File: src/rtl/upe_mul_magsign32_if.sv
// Handshake and operand/result bundle for the sequential magnitude/sign multiplier.
// The requester drives start/a/b; the multiplier returns busy/done/mag/sign.
interface upe_mul_magsign32_if;
  logic        start;
  logic [31:0] a;
  logic [31:0] b;
  logic        busy;
  logic        done;
  logic [63:0] mag;
  logic        sign;

  modport master (
    output start,
    output a,
    output b,
    input  busy,
    input  done,
    input  mag,
    input  sign
  );

  modport slave (
    input  start,
    input  a,
    input  b,
    output busy,
    output done,
    output mag,
    output sign
  );
endinterface

File: src/rtl/upe_mul_magsign32.sv
// Sequential 32x32 signed multiplier that returns the product as a 64-bit unsigned
// magnitude plus a separate sign. The latency is a fixed 32-cycle shift-and-add.
module upe_mul_magsign32 (
  input  logic               clk,
  input  logic               reset,
  upe_mul_magsign32_if.slave bus
);

  typedef enum logic [1:0] {
    S_IDLE = 2'd0,
    S_RUN  = 2'd1,
    S_DONE = 2'd2
  } state_t;

  state_t      r_state;
  state_t      w_state_nxt;
  logic [4:0]  r_cnt;
  logic [63:0] r_p;
  logic [63:0] r_m;
  logic [31:0] r_q;
  logic        r_sgn;
  logic [63:0] r_mag;
  logic        r_sign;
  logic        w_accept;
  logic        w_last;
  logic [63:0] w_p_nxt;
  logic        w_busy;
  logic        w_done;

  // Two's-complement magnitude; 0x80000000 maps to 2^31 when read unsigned.
  function automatic logic [31:0] f_mag(input logic signed [31:0] x);
    logic [31:0] r;
    if (x[31]) r = ~x + 32'd1;
    else       r = x;
    return r;
  endfunction

  // A zero operand always gives a positive result, so there is no negative zero.
  function automatic logic f_sign(input logic signed [31:0] x, input logic signed [31:0] y);
    logic r;
    if ((x == 32'sd0) || (y == 32'sd0)) r = 1'b0;
    else                                r = x[31] ^ y[31];
    return r;
  endfunction

  assign w_accept = (r_state == S_IDLE) && bus.start;
  assign w_last   = (r_state == S_RUN) && (r_cnt == 5'd31);
  assign w_p_nxt  = r_q[0] ? (r_p + r_m) : r_p;

  always_ff @(posedge clk) begin
    if (reset) r_state <= S_IDLE;
    else       r_state <= w_state_nxt;
  end

  always_comb begin
    w_state_nxt = r_state;
    w_busy      = 1'b0;
    w_done      = 1'b0;
    case (r_state)
      S_IDLE: begin
        if (bus.start) w_state_nxt = S_RUN;
      end
      S_RUN: begin
        w_busy = 1'b1;
        if (r_cnt == 5'd31) w_state_nxt = S_DONE;
      end
      S_DONE: begin
        w_busy      = 1'b1;
        w_done      = 1'b1;
        w_state_nxt = S_IDLE;
      end
      default: w_state_nxt = S_IDLE;
    endcase
  end

  // Datapath: capture operands on accept, then one add/shift per RUN cycle.
  always_ff @(posedge clk) begin
    if (reset) begin
      r_cnt  <= '0;
      r_p    <= '0;
      r_m    <= '0;
      r_q    <= '0;
      r_sgn  <= 1'b0;
      r_mag  <= '0;
      r_sign <= 1'b0;
    end else if (w_accept) begin
      r_m   <= {32'h0, f_mag(bus.a)};
      r_q   <= f_mag(bus.b);
      r_p   <= '0;
      r_cnt <= '0;
      r_sgn <= f_sign(bus.a, bus.b);
    end else if (r_state == S_RUN) begin
      r_p   <= w_p_nxt;
      r_m   <= {r_m[62:0], 1'b0};
      r_q   <= {1'b0, r_q[31:1]};
      r_cnt <= r_cnt + 5'd1;
      if (w_last) begin
        r_mag  <= w_p_nxt;
        r_sign <= r_sgn;
      end
    end
  end

  assign bus.busy = w_busy;
  assign bus.done = w_done;
  assign bus.mag  = r_mag;
  assign bus.sign = r_sign;

endmodule

File: src/flat_wrapper.sv
// flat-port wrapper written by rule: the top's interface ports become plain ports
module upe_mul_magsign32_flat 
  (clk, reset, bus_start, bus_a, bus_b, bus_busy, bus_done, bus_mag, bus_sign);
  upe_mul_magsign32_if bus_i ();
  input  logic clk;
  input  logic reset;
  input wire logic [$bits(bus_i.start)-1:0] bus_start;
  input wire logic [$bits(bus_i.a)-1:0] bus_a;
  input wire logic [$bits(bus_i.b)-1:0] bus_b;
  output wire logic [$bits(bus_i.busy)-1:0] bus_busy;
  output wire logic [$bits(bus_i.done)-1:0] bus_done;
  output wire logic [$bits(bus_i.mag)-1:0] bus_mag;
  output wire logic [$bits(bus_i.sign)-1:0] bus_sign;
  assign bus_i.start = bus_start;
  assign bus_i.a = bus_a;
  assign bus_i.b = bus_b;
  assign bus_busy = bus_i.busy;
  assign bus_done = bus_i.done;
  assign bus_mag = bus_i.mag;
  assign bus_sign = bus_i.sign;
  upe_mul_magsign32 u_core (.clk(clk), .reset(reset), .bus(bus_i));
endmodule
File: config.mk
export PLATFORM = asap7
export DESIGN_NAME = upe_mul_magsign32_flat
export DESIGN_NICKNAME = d
export VERILOG_FILES = /design/src/rtl/upe_mul_magsign32_if.sv /design/src/rtl/upe_mul_magsign32.sv /design/src/flat_wrapper.sv
export SDC_FILE = /design/constraint.sdc
export NUM_CORES = 1
export LEC_CHECK = 0
export BUFFER_PORTS_ARGS = -buffer_cell BUFx2_ASAP7_75t_R
export CELL_PAD_IN_SITES_DETAIL_PLACEMENT = 1
export CELL_PAD_IN_SITES_GLOBAL_PLACEMENT = 1
export CORE_MARGIN = 3
export CORE_UTILIZATION = 30
export CORNER = WC
export CTS_CLUSTER_SIZE = 10
export DETAILED_ROUTE_END_ITERATION = 6
export PLACE_DENSITY = 0.6
export SLEW_MARGIN = 20
export SYNTH_ARGS = -nofsm -noshare
export SYNTH_HDL_FRONTEND = slang
export SYNTH_SLANG_ARGS = --single-unit
File: constraint.sdc
# times in ps, capacitances in fF
create_clock -name clk -period 910 [get_ports clk]
set_clock_uncertainty 15 [all_clocks]
set_input_delay 45.5 -clock clk [delete_from_list [all_inputs] [get_ports clk]]
set_output_delay 45.5 -clock clk [all_outputs]
set_load 1 [all_outputs]
File: asap7_excerpts/config.mk
# Excerpt of asap7/config.mk
# The design's config.mk overrides what is set with ?=.
export DONT_USE_CELLS          = *x1p*_ASAP7* *xp*_ASAP7*
export DONT_USE_CELLS          += SDF* ICG*
export IO_PLACER_H             ?= M4
export IO_PLACER_V             ?= M5
export PLACE_DENSITY ?= 0.60
export MIN_ROUTING_LAYER       ?= M2
export MIN_CLK_ROUTING_LAYER   ?= M4
export MAX_ROUTING_LAYER       ?= M7
File: asap7_excerpts/tech.lef
# Excerpt of asap7/lef/asap7_tech_1x_201209.lef
LAYER M1
  TYPE ROUTING ;
  DIRECTION VERTICAL ;
  PITCH 0.036 ;
  WIDTH 0.018 ;
END M1
LAYER M2
  TYPE ROUTING ;
  DIRECTION HORIZONTAL ;
  WIDTH 0.018 ;
  PITCH 0.045 0.036 ;
END M2
LAYER M3
  TYPE ROUTING ;
  DIRECTION VERTICAL ;
  PITCH 0.036 ;
  WIDTH 0.018 ;
END M3
LAYER M4
  TYPE ROUTING ;
  DIRECTION HORIZONTAL ;
  PITCH 0.048 ;
  WIDTH 0.024 ;
END M4
LAYER M5
  TYPE ROUTING ;
  DIRECTION VERTICAL ;
  PITCH 0.048 ;
  WIDTH 0.024 ;
END M5
LAYER M6
  TYPE ROUTING ;
  DIRECTION HORIZONTAL ;
  PITCH 0.064 ;
  WIDTH 0.032 ;
END M6
LAYER M7
  TYPE ROUTING ;
  DIRECTION VERTICAL ;
  PITCH 0.064 ;
  WIDTH 0.032 ;
  TYPE ROUTING ;
  DIRECTION VERTICAL ;
END M7
# Excerpt of asap7/lef/asap7sc7p5t_28_R_1x_220121a.lef
SITE asap7sc7p5t
  CLASS CORE ;
  SIZE 0.054 BY 0.270 ;
END asap7sc7p5t
File: asap7_excerpts/setRC.tcl
# Excerpt of asap7/setRC.tcl
# Resistance in kohm and capacitance in fF, per um of wire. Final timing uses extracted values instead.
set_layer_rc -layer M2 -resistance 4.62311E-02 -capacitance 1.84542E-01
set_layer_rc -layer M3 -resistance 3.63251E-02 -capacitance 1.53955E-01
set_layer_rc -layer M4 -resistance 2.03083E-02 -capacitance 1.89434E-01
set_layer_rc -layer M5 -resistance 1.93005E-02 -capacitance 1.71593E-01
set_layer_rc -layer M6 -resistance 1.18619E-02 -capacitance 1.76146E-01
set_layer_rc -layer M7 -resistance 1.25311E-02 -capacitance 1.47030E-01
set_wire_rc -signal -resistance 3.23151E-02 -capacitance 1.73323E-01
set_wire_rc -clock -resistance 5.13971E-02 -capacitance 1.44549E-01
File: asap7_excerpts/cells.lib
/* Parts of the Liberty data used for synthesis and timing (excerpt, values as in the source). It
   holds, for a selection of cell families, the type with the most instances after synthesis of the
   first run. It also covers part of the worst setup path after layout of the first run. Delay
   tables are given for some arcs of that path. Where several tables fit an arc's edges, the slowest
   sets its delay; tables that set no delay on this path are left out. Further tables are examples,
   with their first few index points only. Units and nominal conditions, the same in each file, are
   given once. Everything else is left out. */
/* asap7/lib/NLDM/asap7sc7p5t_INVBUF_RVT_SS_nldm_220122.lib.gz */
library (asap7sc7p5t_INVBUF_RVT_SS_nldm_211120) {
  delay_model : table_lookup;
  capacitive_load_unit (1,ff);
  leakage_power_unit : "1pW";
  time_unit : "1ps";
  voltage_unit : "1V";
  nom_temperature : 100;
  nom_voltage : 0.63;
  operating_conditions (PVT_0P63V_100C) {
    process : 1;
    temperature : 100;
    voltage : 0.63;
  }
  cell (BUFx2_ASAP7_75t_R) {
    area : 0.0729;
    leakage_power () {
      value : 1885.9;
    }
    pin (Y) {
      direction : output;
      function : "A";
      max_capacitance : 92.16;
    }
    pin (A) {
      direction : input;
      capacitance : 0.5065;
    }
  }
  cell (INVx1_ASAP7_75t_R) {
    area : 0.04374;
    leakage_power () {
      value : 707.158;
    }
    pin (Y) {
      direction : output;
      function : "!A";
      max_capacitance : 46.08;
    }
    pin (A) {
      direction : input;
      capacitance : 0.578766;
    }
  }
}
/* asap7/lib/NLDM/asap7sc7p5t_OA_RVT_SS_nldm_211120.lib.gz */
library (asap7sc7p5t_OA_RVT_SS_nldm_211120) {
  lu_table_template (delay_template_7x7_x1) {
    variable_1 : input_net_transition;
    variable_2 : total_output_net_capacitance;
  }
  cell (OA211x2_ASAP7_75t_R) {
    area : 0.11664;
    pin (Y) {
      direction : output;
      function : "(A1 * B * C) + (A2 * B * C)";
      max_capacitance : 92.16;
      timing () {
        related_pin : "B";
        timing_sense : positive_unate;
        timing_type : combinational;
        when : "(A1 * A2 * C)";
        cell_fall (delay_template_7x7_x1) {
          index_1 ("5, 10, 20, 40, 80, 160, 320");
          index_2 ("1.44, 2.88, 5.76, 11.52, 23.04, 46.08, 92.16");
          values ( \
            "52.6754, 58.8834, 68.6641, 84.8274, 114.046, 170.411, 282.341", \
            "54.3689, 60.5942, 70.3764, 86.6268, 115.854, 172.225, 284.156", \
            "57.5715, 63.7942, 73.5612, 89.8033, 119.07, 175.448, 287.356", \
            "64.5959, 70.8144, 80.6286, 96.8584, 126.142, 182.533, 294.458", \
            "79.7972, 85.8514, 95.6142, 111.83, 141.093, 197.478, 309.389", \
            "105.545, 112.206, 122.343, 138.857, 168.102, 224.511, 336.308", \
            "141.372, 148.87, 160.256, 177.742, 207.79, 264.297, 376.009" \
          );
        }
      }
    }
    pin (A1) {
      direction : input;
      capacitance : 0.452518;
    }
    pin (A2) {
      direction : input;
      capacitance : 0.481403;
    }
    pin (B) {
      direction : input;
      capacitance : 0.364942;
    }
    pin (C) {
      direction : input;
      capacitance : 0.375156;
    }
  }
}
/* asap7/lib/NLDM/asap7sc7p5t_SEQ_RVT_SS_nldm_220123.lib */
library (asap7sc7p5t_SEQ_RVT_SS_nldm_220123) {
  power_lut_template (passive_power_template_7x1) {
    variable_1 : input_transition_time;
  }
  cell (DFFHQNx1_ASAP7_75t_R) {
    area : 0.2916;
    leakage_power () {
      value : 3148.24;
    }
    pin (QN) {
      direction : output;
      function : "IQN";
      max_capacitance : 46.08;
    }
    pin (CLK) {
      direction : input;
      capacitance : 0.446638;
      internal_power () {
        when : "(!D * !QN)";
        fall_power (passive_power_template_7x1) {
          index_1 ("5, 10");
          values ( \
            "0.451302, 0.449199" \
          );
        }
      }
    }
    pin (D) {
      direction : input;
      capacitance : 0.524726;
    }
    ff (IQN,IQNN) {
      clocked_on : "CLK";
      next_state : "!D";
    }
  }
}
/* asap7/lib/NLDM/asap7sc7p5t_SIMPLE_RVT_SS_nldm_211120.lib.gz */
library (asap7sc7p5t_SIMPLE_RVT_SS_nldm_211120) {
  lu_table_template (delay_template_7x7_x1) {
    variable_1 : input_net_transition;
    variable_2 : total_output_net_capacitance;
  }
  cell (AND2x2_ASAP7_75t_R) {
    area : 0.08748;
    leakage_power () {
      value : 2258.46;
    }
    pin (Y) {
      direction : output;
      function : "(A * B)";
      max_capacitance : 92.16;
    }
    pin (A) {
      direction : input;
      capacitance : 0.447496;
    }
    pin (B) {
      direction : input;
      capacitance : 0.490388;
    }
  }
  cell (XNOR2x2_ASAP7_75t_R) {
    area : 0.16038;
    pin (Y) {
      direction : output;
      function : "(A * B) + (!A * !B)";
      max_capacitance : 92.16;
      timing () {
        related_pin : "B";
        timing_sense : negative_unate;
        timing_type : combinational;
        when : "!A";
        cell_rise (delay_template_7x7_x1) {
          index_1 ("5, 10, 20, 40, 80, 160, 320");
          index_2 ("1.44, 2.88, 5.76, 11.52, 23.04, 46.08, 92.16");
          values ( \
            "42.586, 47.8199, 57.4526, 76.1083, 113.078, 186.883, 334.347", \
            "43.8185, 49.056, 58.6787, 77.3377, 114.311, 188.113, 335.565", \
            "46.7809, 52.0103, 61.6559, 80.3066, 117.281, 191.08, 338.547", \
            "52.4053, 57.6436, 67.4198, 85.9809, 122.959, 196.761, 344.239", \
            "60.2124, 65.4359, 75.0696, 93.732, 130.708, 204.499, 351.982", \
            "70.7101, 75.972, 85.6014, 104.289, 141.233, 215.052, 362.546", \
            "83.8617, 89.1498, 98.8614, 117.585, 154.546, 228.452, 375.944" \
          );
        }
      }
    }
    pin (A) {
      direction : input;
      capacitance : 0.902191;
    }
    pin (B) {
      direction : input;
      capacitance : 0.858791;
    }
  }
}
**The excerpt's cells in the synthesized netlist of the first run**

Cells by type:

| cell | count | total area (µm²) |
|---|---|---|
| BUFx2 | 240 | 17.496 |
| DFFHQNx1 | 233 | 67.943 |
| AND2x2 | 183 | 16.009 |
| INVx1 | 166 | 7.261 |
| XNOR2x2 | 148 | 23.736 |
| OA211x2 | 103 | 12.014 |
| types not in the excerpt (36) | 1208 | 131.891 |
| all cells | 2281 | 276.349 |

**Cell delays on the worst setup path of the routed design of the first run**

Loads are pin plus wire capacitance. Wire resistance can move a delay away from a plain table lookup.

- Kind: register -> register
- Launch clock arrival: 137.5 ps

Arcs:

| cell | pins | transitions | wire delay to the input (ps) | input slew (ps) | load (fF) | cell delay (ps) |
|---|---|---|---|---|---|---|
| DFFHQNx1 | CLK->QN | rise->fall | 0.0 | 18.5 | 4.89 | 108.2 |
| NOR2x1 | A->Y | fall->rise | 0.5 | 77.3 | 1.59 | 34.7 |
| FAx1 | CI->CON | rise->fall | 0.1 | 43.8 | 2.38 | 47.6 |
| OA211x2 | B->Y | fall->fall | 0.3 | 67.3 | 1.93 | 77.0 |
| OR5x1 | C->Y | fall->fall | 0.1 | 27.2 | 2.67 | 87.7 |
| AO21x1 | A2->Y | fall->fall | 0.5 | 47.8 | 1.28 | 43.5 |
| AO21x1 | A2->Y | fall->fall | 0.1 | 21.3 | 2.88 | 45.4 |
| AO211x2 | A2->Y | fall->fall | 0.4 | 37.0 | 2.03 | 45.0 |
| AO21x1 | A2->Y | fall->fall | 0.3 | 20.3 | 4.66 | 53.6 |
| AO21x1 | A2->Y | fall->fall | 1.3 | 56.5 | 3.53 | 57.5 |
| OA21x2 | A1->Y | fall->fall | 0.5 | 44.3 | 2.02 | 47.5 |
| XNOR2x2 | B->Y | fall->rise | 0.3 | 21.3 | 2.73 | 51.7 |
| AND5x1 | E->Y | rise->rise | 0.3 | 29.2 | 0.59 | 62.4 |
| OR3x1 | B->Y | rise->rise | 0.0 | 26.6 | 0.59 | 26.3 |

- Arrival time: 930.4 ps
- Required time: 1005.4 ps
- Path slack: 74.9 ps

==> metrics.md, run 1 <==
| Metric | Value |
|---|---|
| Unrepaired setup endpoints after global routing | no |
| Worst skew pair latency | between 100 and 150 ps |
| Hold Fails Final Rpt | 0 |
| Seq cells post-synth | ~230 |
| Routability cong. | 0.570 |
| Vias | between 20000 and 25000 |
| Final #Nets | ~2400 |
| Yosys top cell area share | between 20% and 30% |
| Startpoint Class | flop |
| Simple-Gate Fraction of Synth Area | between 20% and 30% |
| Slew Limit Headroom | 35.2% |
| P&R area growth vs syn | 7.24% |
| Commonest non-fill, non-tap cells in the layout | 259 x BUFx2, 232 x DFFHQNx1, 183 x AND2x2, 163 x INVx1, 151 x NAND2x1 |
| Mean post-synth cell area | around 0.12 um2 |
| Post-DRT Antenna Nets | 0 |
| Fmax | around 1200 MHz |
| GRT Residual Overflow | 0 |
| Outcome | finished, final reports clean |
| Share of cells above drive strength 1 | 47.8% |
| Starting Density | about 30% |
| Top_reg_cell synth | DFFHQNx1 |
| Area leader, netlist | DFFHQNx1 |
| Maxcap violations | 0 |
| Root Buffer | BUFx8 |
| Setup bufs post-CTS | 0 |
| Post-synthesis cell type count | 42 |
| Crit Path Category | reg -> reg |
| Sequential area share after synthesis | 24.6% |
| Final Util | between 30% and 40% |
| Post-synthesis compound-gate area fraction | 24.7% |
| Drt first pass iters | 4 |
| Dpl hpwl | roughly 5700 um |
| Largest family of logic cells by synthesized area | simple AND/OR/NAND/NOR gates |
| Residual DRC | 0 |
| Number of global-route vias before repair | 19000 |
| Synthesized area | 276 um2 |
| CTS tree | done |
| Number of port buffers | 133 |
| CORE AREA | just over 900 um2 |
| Syn Nets | ~2300 |
| LEAKAGE | roughly 4000 nW |
| Max VDD drop | about 1.4 mV |
| WL per Instance | 2.87 um |
| Worst hold slack | about 12 ps |
| Final Max Tran Viols | 0 |
| M2 WL | 3090 um |
| Worst-path clk slew | between 15 and 20 ps |
| GRT Total Usage | ~6.6% |
| Placement Rows | about 110 |
| Design Power | approximately 0.00067 W |
| Area contributors post-synth | DFFHQNx1 25%, XNOR2x2 8.6%, BUFx2 6.3% |
| Least-Margin Pin Slew | 207 ps |
| Hold WC Path Type | in -> reg |
| Ports | 134 |
| Clk buf depth | 3 |
| Initial DRC Count | ~440 |
| Area share of fa/ha/maj cells after synthesis | under 10% |
| Largest net degree at the start of global routing | 95 |
| Vias/cell | between 7 and 8 |
| CTS Buf Count | 27 |
| Maximum net fanout on the critical path | 5 |
| DIE HEIGHT | between 30 and 40 um |
| Cells after synthesis | between 2000 and 2500 |
| Critical Path End Type | flop |
| N_diodes | 0 |
| Xor and xnor area share after synthesis | 13.6% |
| Ys async rst share | 0% |
| Setup violations, final | 0 |
| Routed wl M3 | 3720 um |
| Tmin final | between 800 and 900 ps |
| Die W | 36.4 um |
| YS warnings | 1 |
| First-pass GRT wire length | about 11000 um |
| Req. time, crit path | a little over 1000 ps |
| CTS H-Tree Depth | 1 |
| Power Density | approximately 2300 mW/mm2 |
| Commonest non-fill, non-tap cell in the layout | BUFx2 |
| Final Cycle Share | about 92% |
| WP data arrival | approximately 930 ps |
| Die area | approximately 0.0013 mm2 |
| WL M4 | roughly 580 um |
| Sink Count | about 230 |
| Final wirelength | 7520 um |
| Sum Neg Setup Slack | 0 ps |
## Yosys cell counts (all sizes together) (4+ instances only)
cell / n
BUF: 245
DFFHQN: 233
AND2: 183
INV: 166
NAND2: 151
XNOR2: 148
OA21: 121
OR3: 115
OA211: 103
AO21: 102
NOR2: 87
XOR2: 87
OAI21: 77
OR2: 74
AND3: 68
AO221: 57
MAJ: 54
AOI21: 47
AND4: 43
OR4: 21
OAI22: 14
OR5: 14
AOI211: 10
AND5: 7
AO211: 7
NAND3: 7
OA22: 7
OA222: 6
AO31: 5
AOI221: 5
OA31: 5
AO22: 4
## state kept, by name (all words and copies together) (netlist names)
signal           cells
u_core.bus.mag      64
u_core.bus.sign      1
u_core.r_sgn         1
u_core.r_cnt         5
u_core.r_state       2
u_core.r_q          32
u_core.r_p          64
u_core.r_m          64
## metal layers
layer  global-route usage (%)  share of wire (%)
M7                          0                  0
M6                          0                  0
M2                       14.9                 41
M5                      0.781                1.7
M3                       14.0                 49
M4                       2.02                7.8
## cell families after synthesis
kind of cell	count (synthesis)
buf+inv	411
simple gates	772
xor+xnor	235
compound gates	575
flops	233
fa+ha+maj	55
## worst paths after layout
path | endpoint | start | slack [ps] | cells past startpoint
worst max-delay path | u_core.bus.mag[50] | u_core.r_p[0] | 75 | 13
worst min-delay path | u_core.r_m[23] | bus_a[23] | 12 | 4
worst max register to register | u_core.bus.mag[50] | u_core.r_p[0] | 75 | 13
worst min register to register | u_core.r_q[19] | u_core.r_q[19] | 61 | 1
## repair_timing
action                    4_1_cts  5_1_grt
resized for setup               0        0
hold buffers                  104        0
hold endpoints to repair       66        0
## layout make-up
class	instances	area [um2]
Clock buffer	37	8.95
Fill cell	5093	612
Tap cell	278	8.11
Inverter	166	7.33
Sequential cell	233	68.0
Timing Repair Buffer	268	20.8
Multi-Input combinational cell	1637	183
Clock inverter	1	0.117
## metrics by stage
step                instances  worst slack [ps]  area, um2
floorplan                2281              72.2        276
global route             2620              42.6        296
global placement         2474              33.0        279
CTS                      2618              73.4        296
detailed placement       2476              28.9        279
finish                   2620              74.9        296
## critical path, cell delays in order (launching register included)
cell,delay (ps)
DFFHQNx1,108
NOR2x1,35
FAx1,48
OA211x2,77
OR5x1,88
AO21x1,44
AO21x1,45
AO211x2,45
AO21x1,54
AO21x1,58
OA21x2,47
XNOR2x2,52
AND5x1,62
OR3x1,26
## power breakdown
part,leakage [nW],switching (W),internal (W)
clock network,191,0.000102,0.000159
logic,3190,0.0000618,0.0000678
registers,613,0.0000191,0.000255
(Power assumes the default switching activity.)
==> run 2: changes to the inputs <==
--- a/config.mk
+++ b/config.mk
@@ -13,7 +13,7 @@
 export CORNER = WC
 export CTS_CLUSTER_SIZE = 10
 export DETAILED_ROUTE_END_ITERATION = 6
-export PLACE_DENSITY = 0.6
+export PLACE_DENSITY = 0.61
 export SLEW_MARGIN = 20
 export SYNTH_ARGS = -nofsm -noshare
 export SYNTH_HDL_FRONTEND = slang
==> constraint.sdc (replaced) <==
# times in ps, capacitances in fF
create_clock -name clk -period 950 [get_ports clk]
set_clock_uncertainty 15 [all_clocks]
set_input_delay 47.5 -clock clk [delete_from_list [all_inputs] [get_ports clk]]
set_output_delay 47.5 -clock clk [all_outputs]
set_load 1 [all_outputs]
==> run 2 against run 1 <==
Combinational power decreased by 5%; die area did not move; worst setup slack improved by 44 ps; worst hold slack worse by 4.6 ps; first-iteration DRC count is 14% lower; non-clock buffer count decreased by 23; critical endpoint unchanged; highest routed layer unchanged.
==> metrics.md, run 2 (synthesis results as in run 1) <==
| Metric | Value |
|---|---|
| Outcome | finished, final reports clean |
| Critical Path End Type | flop |
| Startpoint Class | flop |
| Die area | 0.00132 mm2 |
| Clk buf depth | 3 |
| Largest net degree at the start of global routing | 95 |
| GRT Residual Overflow | 0 |
| CP dominant cell by count | AO21x1 |
| Routability cong. | approximately 0.57 |
| Placed insts | roughly 2500 |
| Hold WC Path Type | in -> reg |
| Register share of total power | approximately two fifths |
| CTS tree | done |
| Root Buffer | BUFx8 |
| Drt first pass iters | 4 |
| First-pass GRT wire length | 11100 um |
| Vias/cell | 7.80 |
| Commonest non-fill, non-tap cells in the layout | 242 x BUFx2, 232 x DFFHQNx1, 183 x AND2x2, 163 x INVx1, 151 x NAND2x1 |
| Power Density | ~2200 mW/mm2 |
| Number of global-route vias before repair | around 19000 |
| Psw | approximately 0.00018 W |
| Maximum net fanout on the critical path | 5 |
| Unrepaired setup endpoints after global routing | no |
| P&R area growth vs syn | 6.35% |
| Sink Count | about 230 |
| Final Max Tran Viols | 0 |
| Worst setup startpoint | u_core.r_p[0] |
| WP buf/inv | 0 |
| Tmin final | between 800 and 900 ps |
| Dpl hpwl | ~5700 um |
| Maxcap violations | 0 |
| CTS H-Tree Depth | 1 |
| Initial DRC Count | between 300 and 400 |
| Req. time, crit path | 1046 ps |
| Hold Fails Final Rpt | 0 |
| CP delay by family, top | compound AO/OA/AOI/OAI gates |
| # resized after CTS | 0 |
| Least-Margin Pin Slew | between 200 and 250 ps |
| Fmax | about 1200 MHz |
| Post-layout instance count excluding filler cells | between 2000 and 3000 |
| Int Pwr | between 0.0004 and 0.0005 W |
| Clock Power Share | between 30% and 40% |
| WL per Instance | between 2 and 3 um |
| Crit path largest cell delay | 106 ps |
| FF-to-FF Start | u_core.r_p[0] |
| Number of port buffers | ~130 |
| Final wirelength | between 7000 and 8000 um |
| Vias | between 20000 and 25000 |
| Final #Nets | 2378 |
| Comb pwr share | about 20% |
| Ports | roughly 130 |
| Critical path cell sequence | NOR2x1 -> FAx1 -> OA211x2 -> OR5x1 -> AO21x1 -> AO21x1 -> AO211x2 -> AO21x1 -> AO21x1 -> OA21x2 -> XNOR2x2 -> AND5x1 -> OR3x1 |
| Filler cells | between 5000 and 6000 |
| Post-DRT Antenna Nets | 0 |
| Final Cycle Share | between 80% and 90% |
| Final Util | 32.4% |
| Placement Rows | approximately 110 |
| Die W | about 36 um |
| Share of cells above drive strength 1 | a little under half |
| N_diodes | 0 |
| Worst-path clk slew | 17 ps |
| LEAKAGE | just under 4000 nW |
| CTS Buf Count | 27 |
| Crit Path Category | reg -> reg |
| WP data arrival | a little over 900 ps |
| Commonest non-fill, non-tap cell in the layout | BUFx2 |
| Worst skew pair latency | 142 ps |
| Starting Density | between 30 and 40% |
| CORE AREA | 908 um2 |
| Max VDD drop | between 1 and 1.5 mV |
| Sum Neg Setup Slack | 0 ps |
| Hold_sp | bus_a[15] |
| Slowest-stage cell, CP | DFFHQNx1 |
| Setup violations, final | 0 |
| Fraction of power spent switching nets | between 20% and 30% |
| DIE HEIGHT | about 36 um |
| GRT Total Usage | 6.58% |
| Slew Limit Headroom | ~22% |
| Residual DRC | 0 |
run 2: cell types whose count changed in the layout (fill, tap and decap cells not counted):
cell / before / now
BUFx6f: 3 / 4
BUFx2: 259 / 242
BUFx16f: 25 / 24
BUFx10: 2 / 0
BUFx3: 5 / 6
BUFx5: 6 / 2
BUFx12f: 1 / 0
run 2: timing repair:
item                      4_1_cts  5_1_grt
hold endpoints to repair       64        1
setup buffers                   0        0
hold buffers                   86        1
run 2: final timing paths:
check / end / slack (ps) / cells past startpoint
setup / recovery: u_core.bus.mag[50] / 118 / 13
hold / removal: u_core.r_m[15] / 8 / 5
setup reg to reg: u_core.bus.mag[50] / 118 / 13
hold reg to reg: u_core.r_q[19] / 61 / 1
run 2: tightest hold or removal path: stages:
cell and delay [ps]:
BUFx2 21, BUFx2 30, XNOR2x2 33, AO221x1 34
OAI21x1 12
run 2: metal layers:
layer  GRT usage [%]  routed length, um  part of all wire [%]  vias up
M3              13.7               3660                    49      732
M6                 0                  0                     0        0
M7                 0                  0                     0        -
M4              1.98                586                   7.8       99
M5             0.724                124                   1.7        0
M2              15.3               3150                    42    11600
M1                 -                  -                     -     7813
run 2: metrics by stage:
stage	setup slack [ps]	hold slack (ps)	area, um2	total power, W
after detailed placement	52.6	61.3	278	0.000390
after global routing	92.6	0.580	294	0.000660
after floorplan	110	58.3	276	0.000377
after CTS	112	0.818	294	0.000644
after global placement	60.5	60.0	278	0.000389
final	118	7.83	294	0.000640
run 2: cell type report:
cell class	count	area, um2	area share (%)
Sequential cell	233	68.0	23.1
Multi-Input combinational cell	1637	183	62.3
Timing Repair Buffer	245	18.4	6.25
Clock buffer	37	8.95	3.05
Inverter	166	7.33	2.50
Tap cell	278	8.11	2.76
Clock inverter	1	0.117	0.0397
run 2: power groups by stage:
| stage | Clock [W] | Sequential (W) | Combinational, W |
|---|---|---|---|
| finish | 0.000251 | 0.000263 | 0.000126 |
| detailed placement | 0 | 0.000269 | 0.000121 |
| CTS | 0.000255 | 0.000263 | 0.000126 |
| global route | 0.000264 | 0.000264 | 0.000132 |
| floorplan | 0 | 0.000258 | 0.000119 |
| global placement | 0 | 0.000269 | 0.000120 |
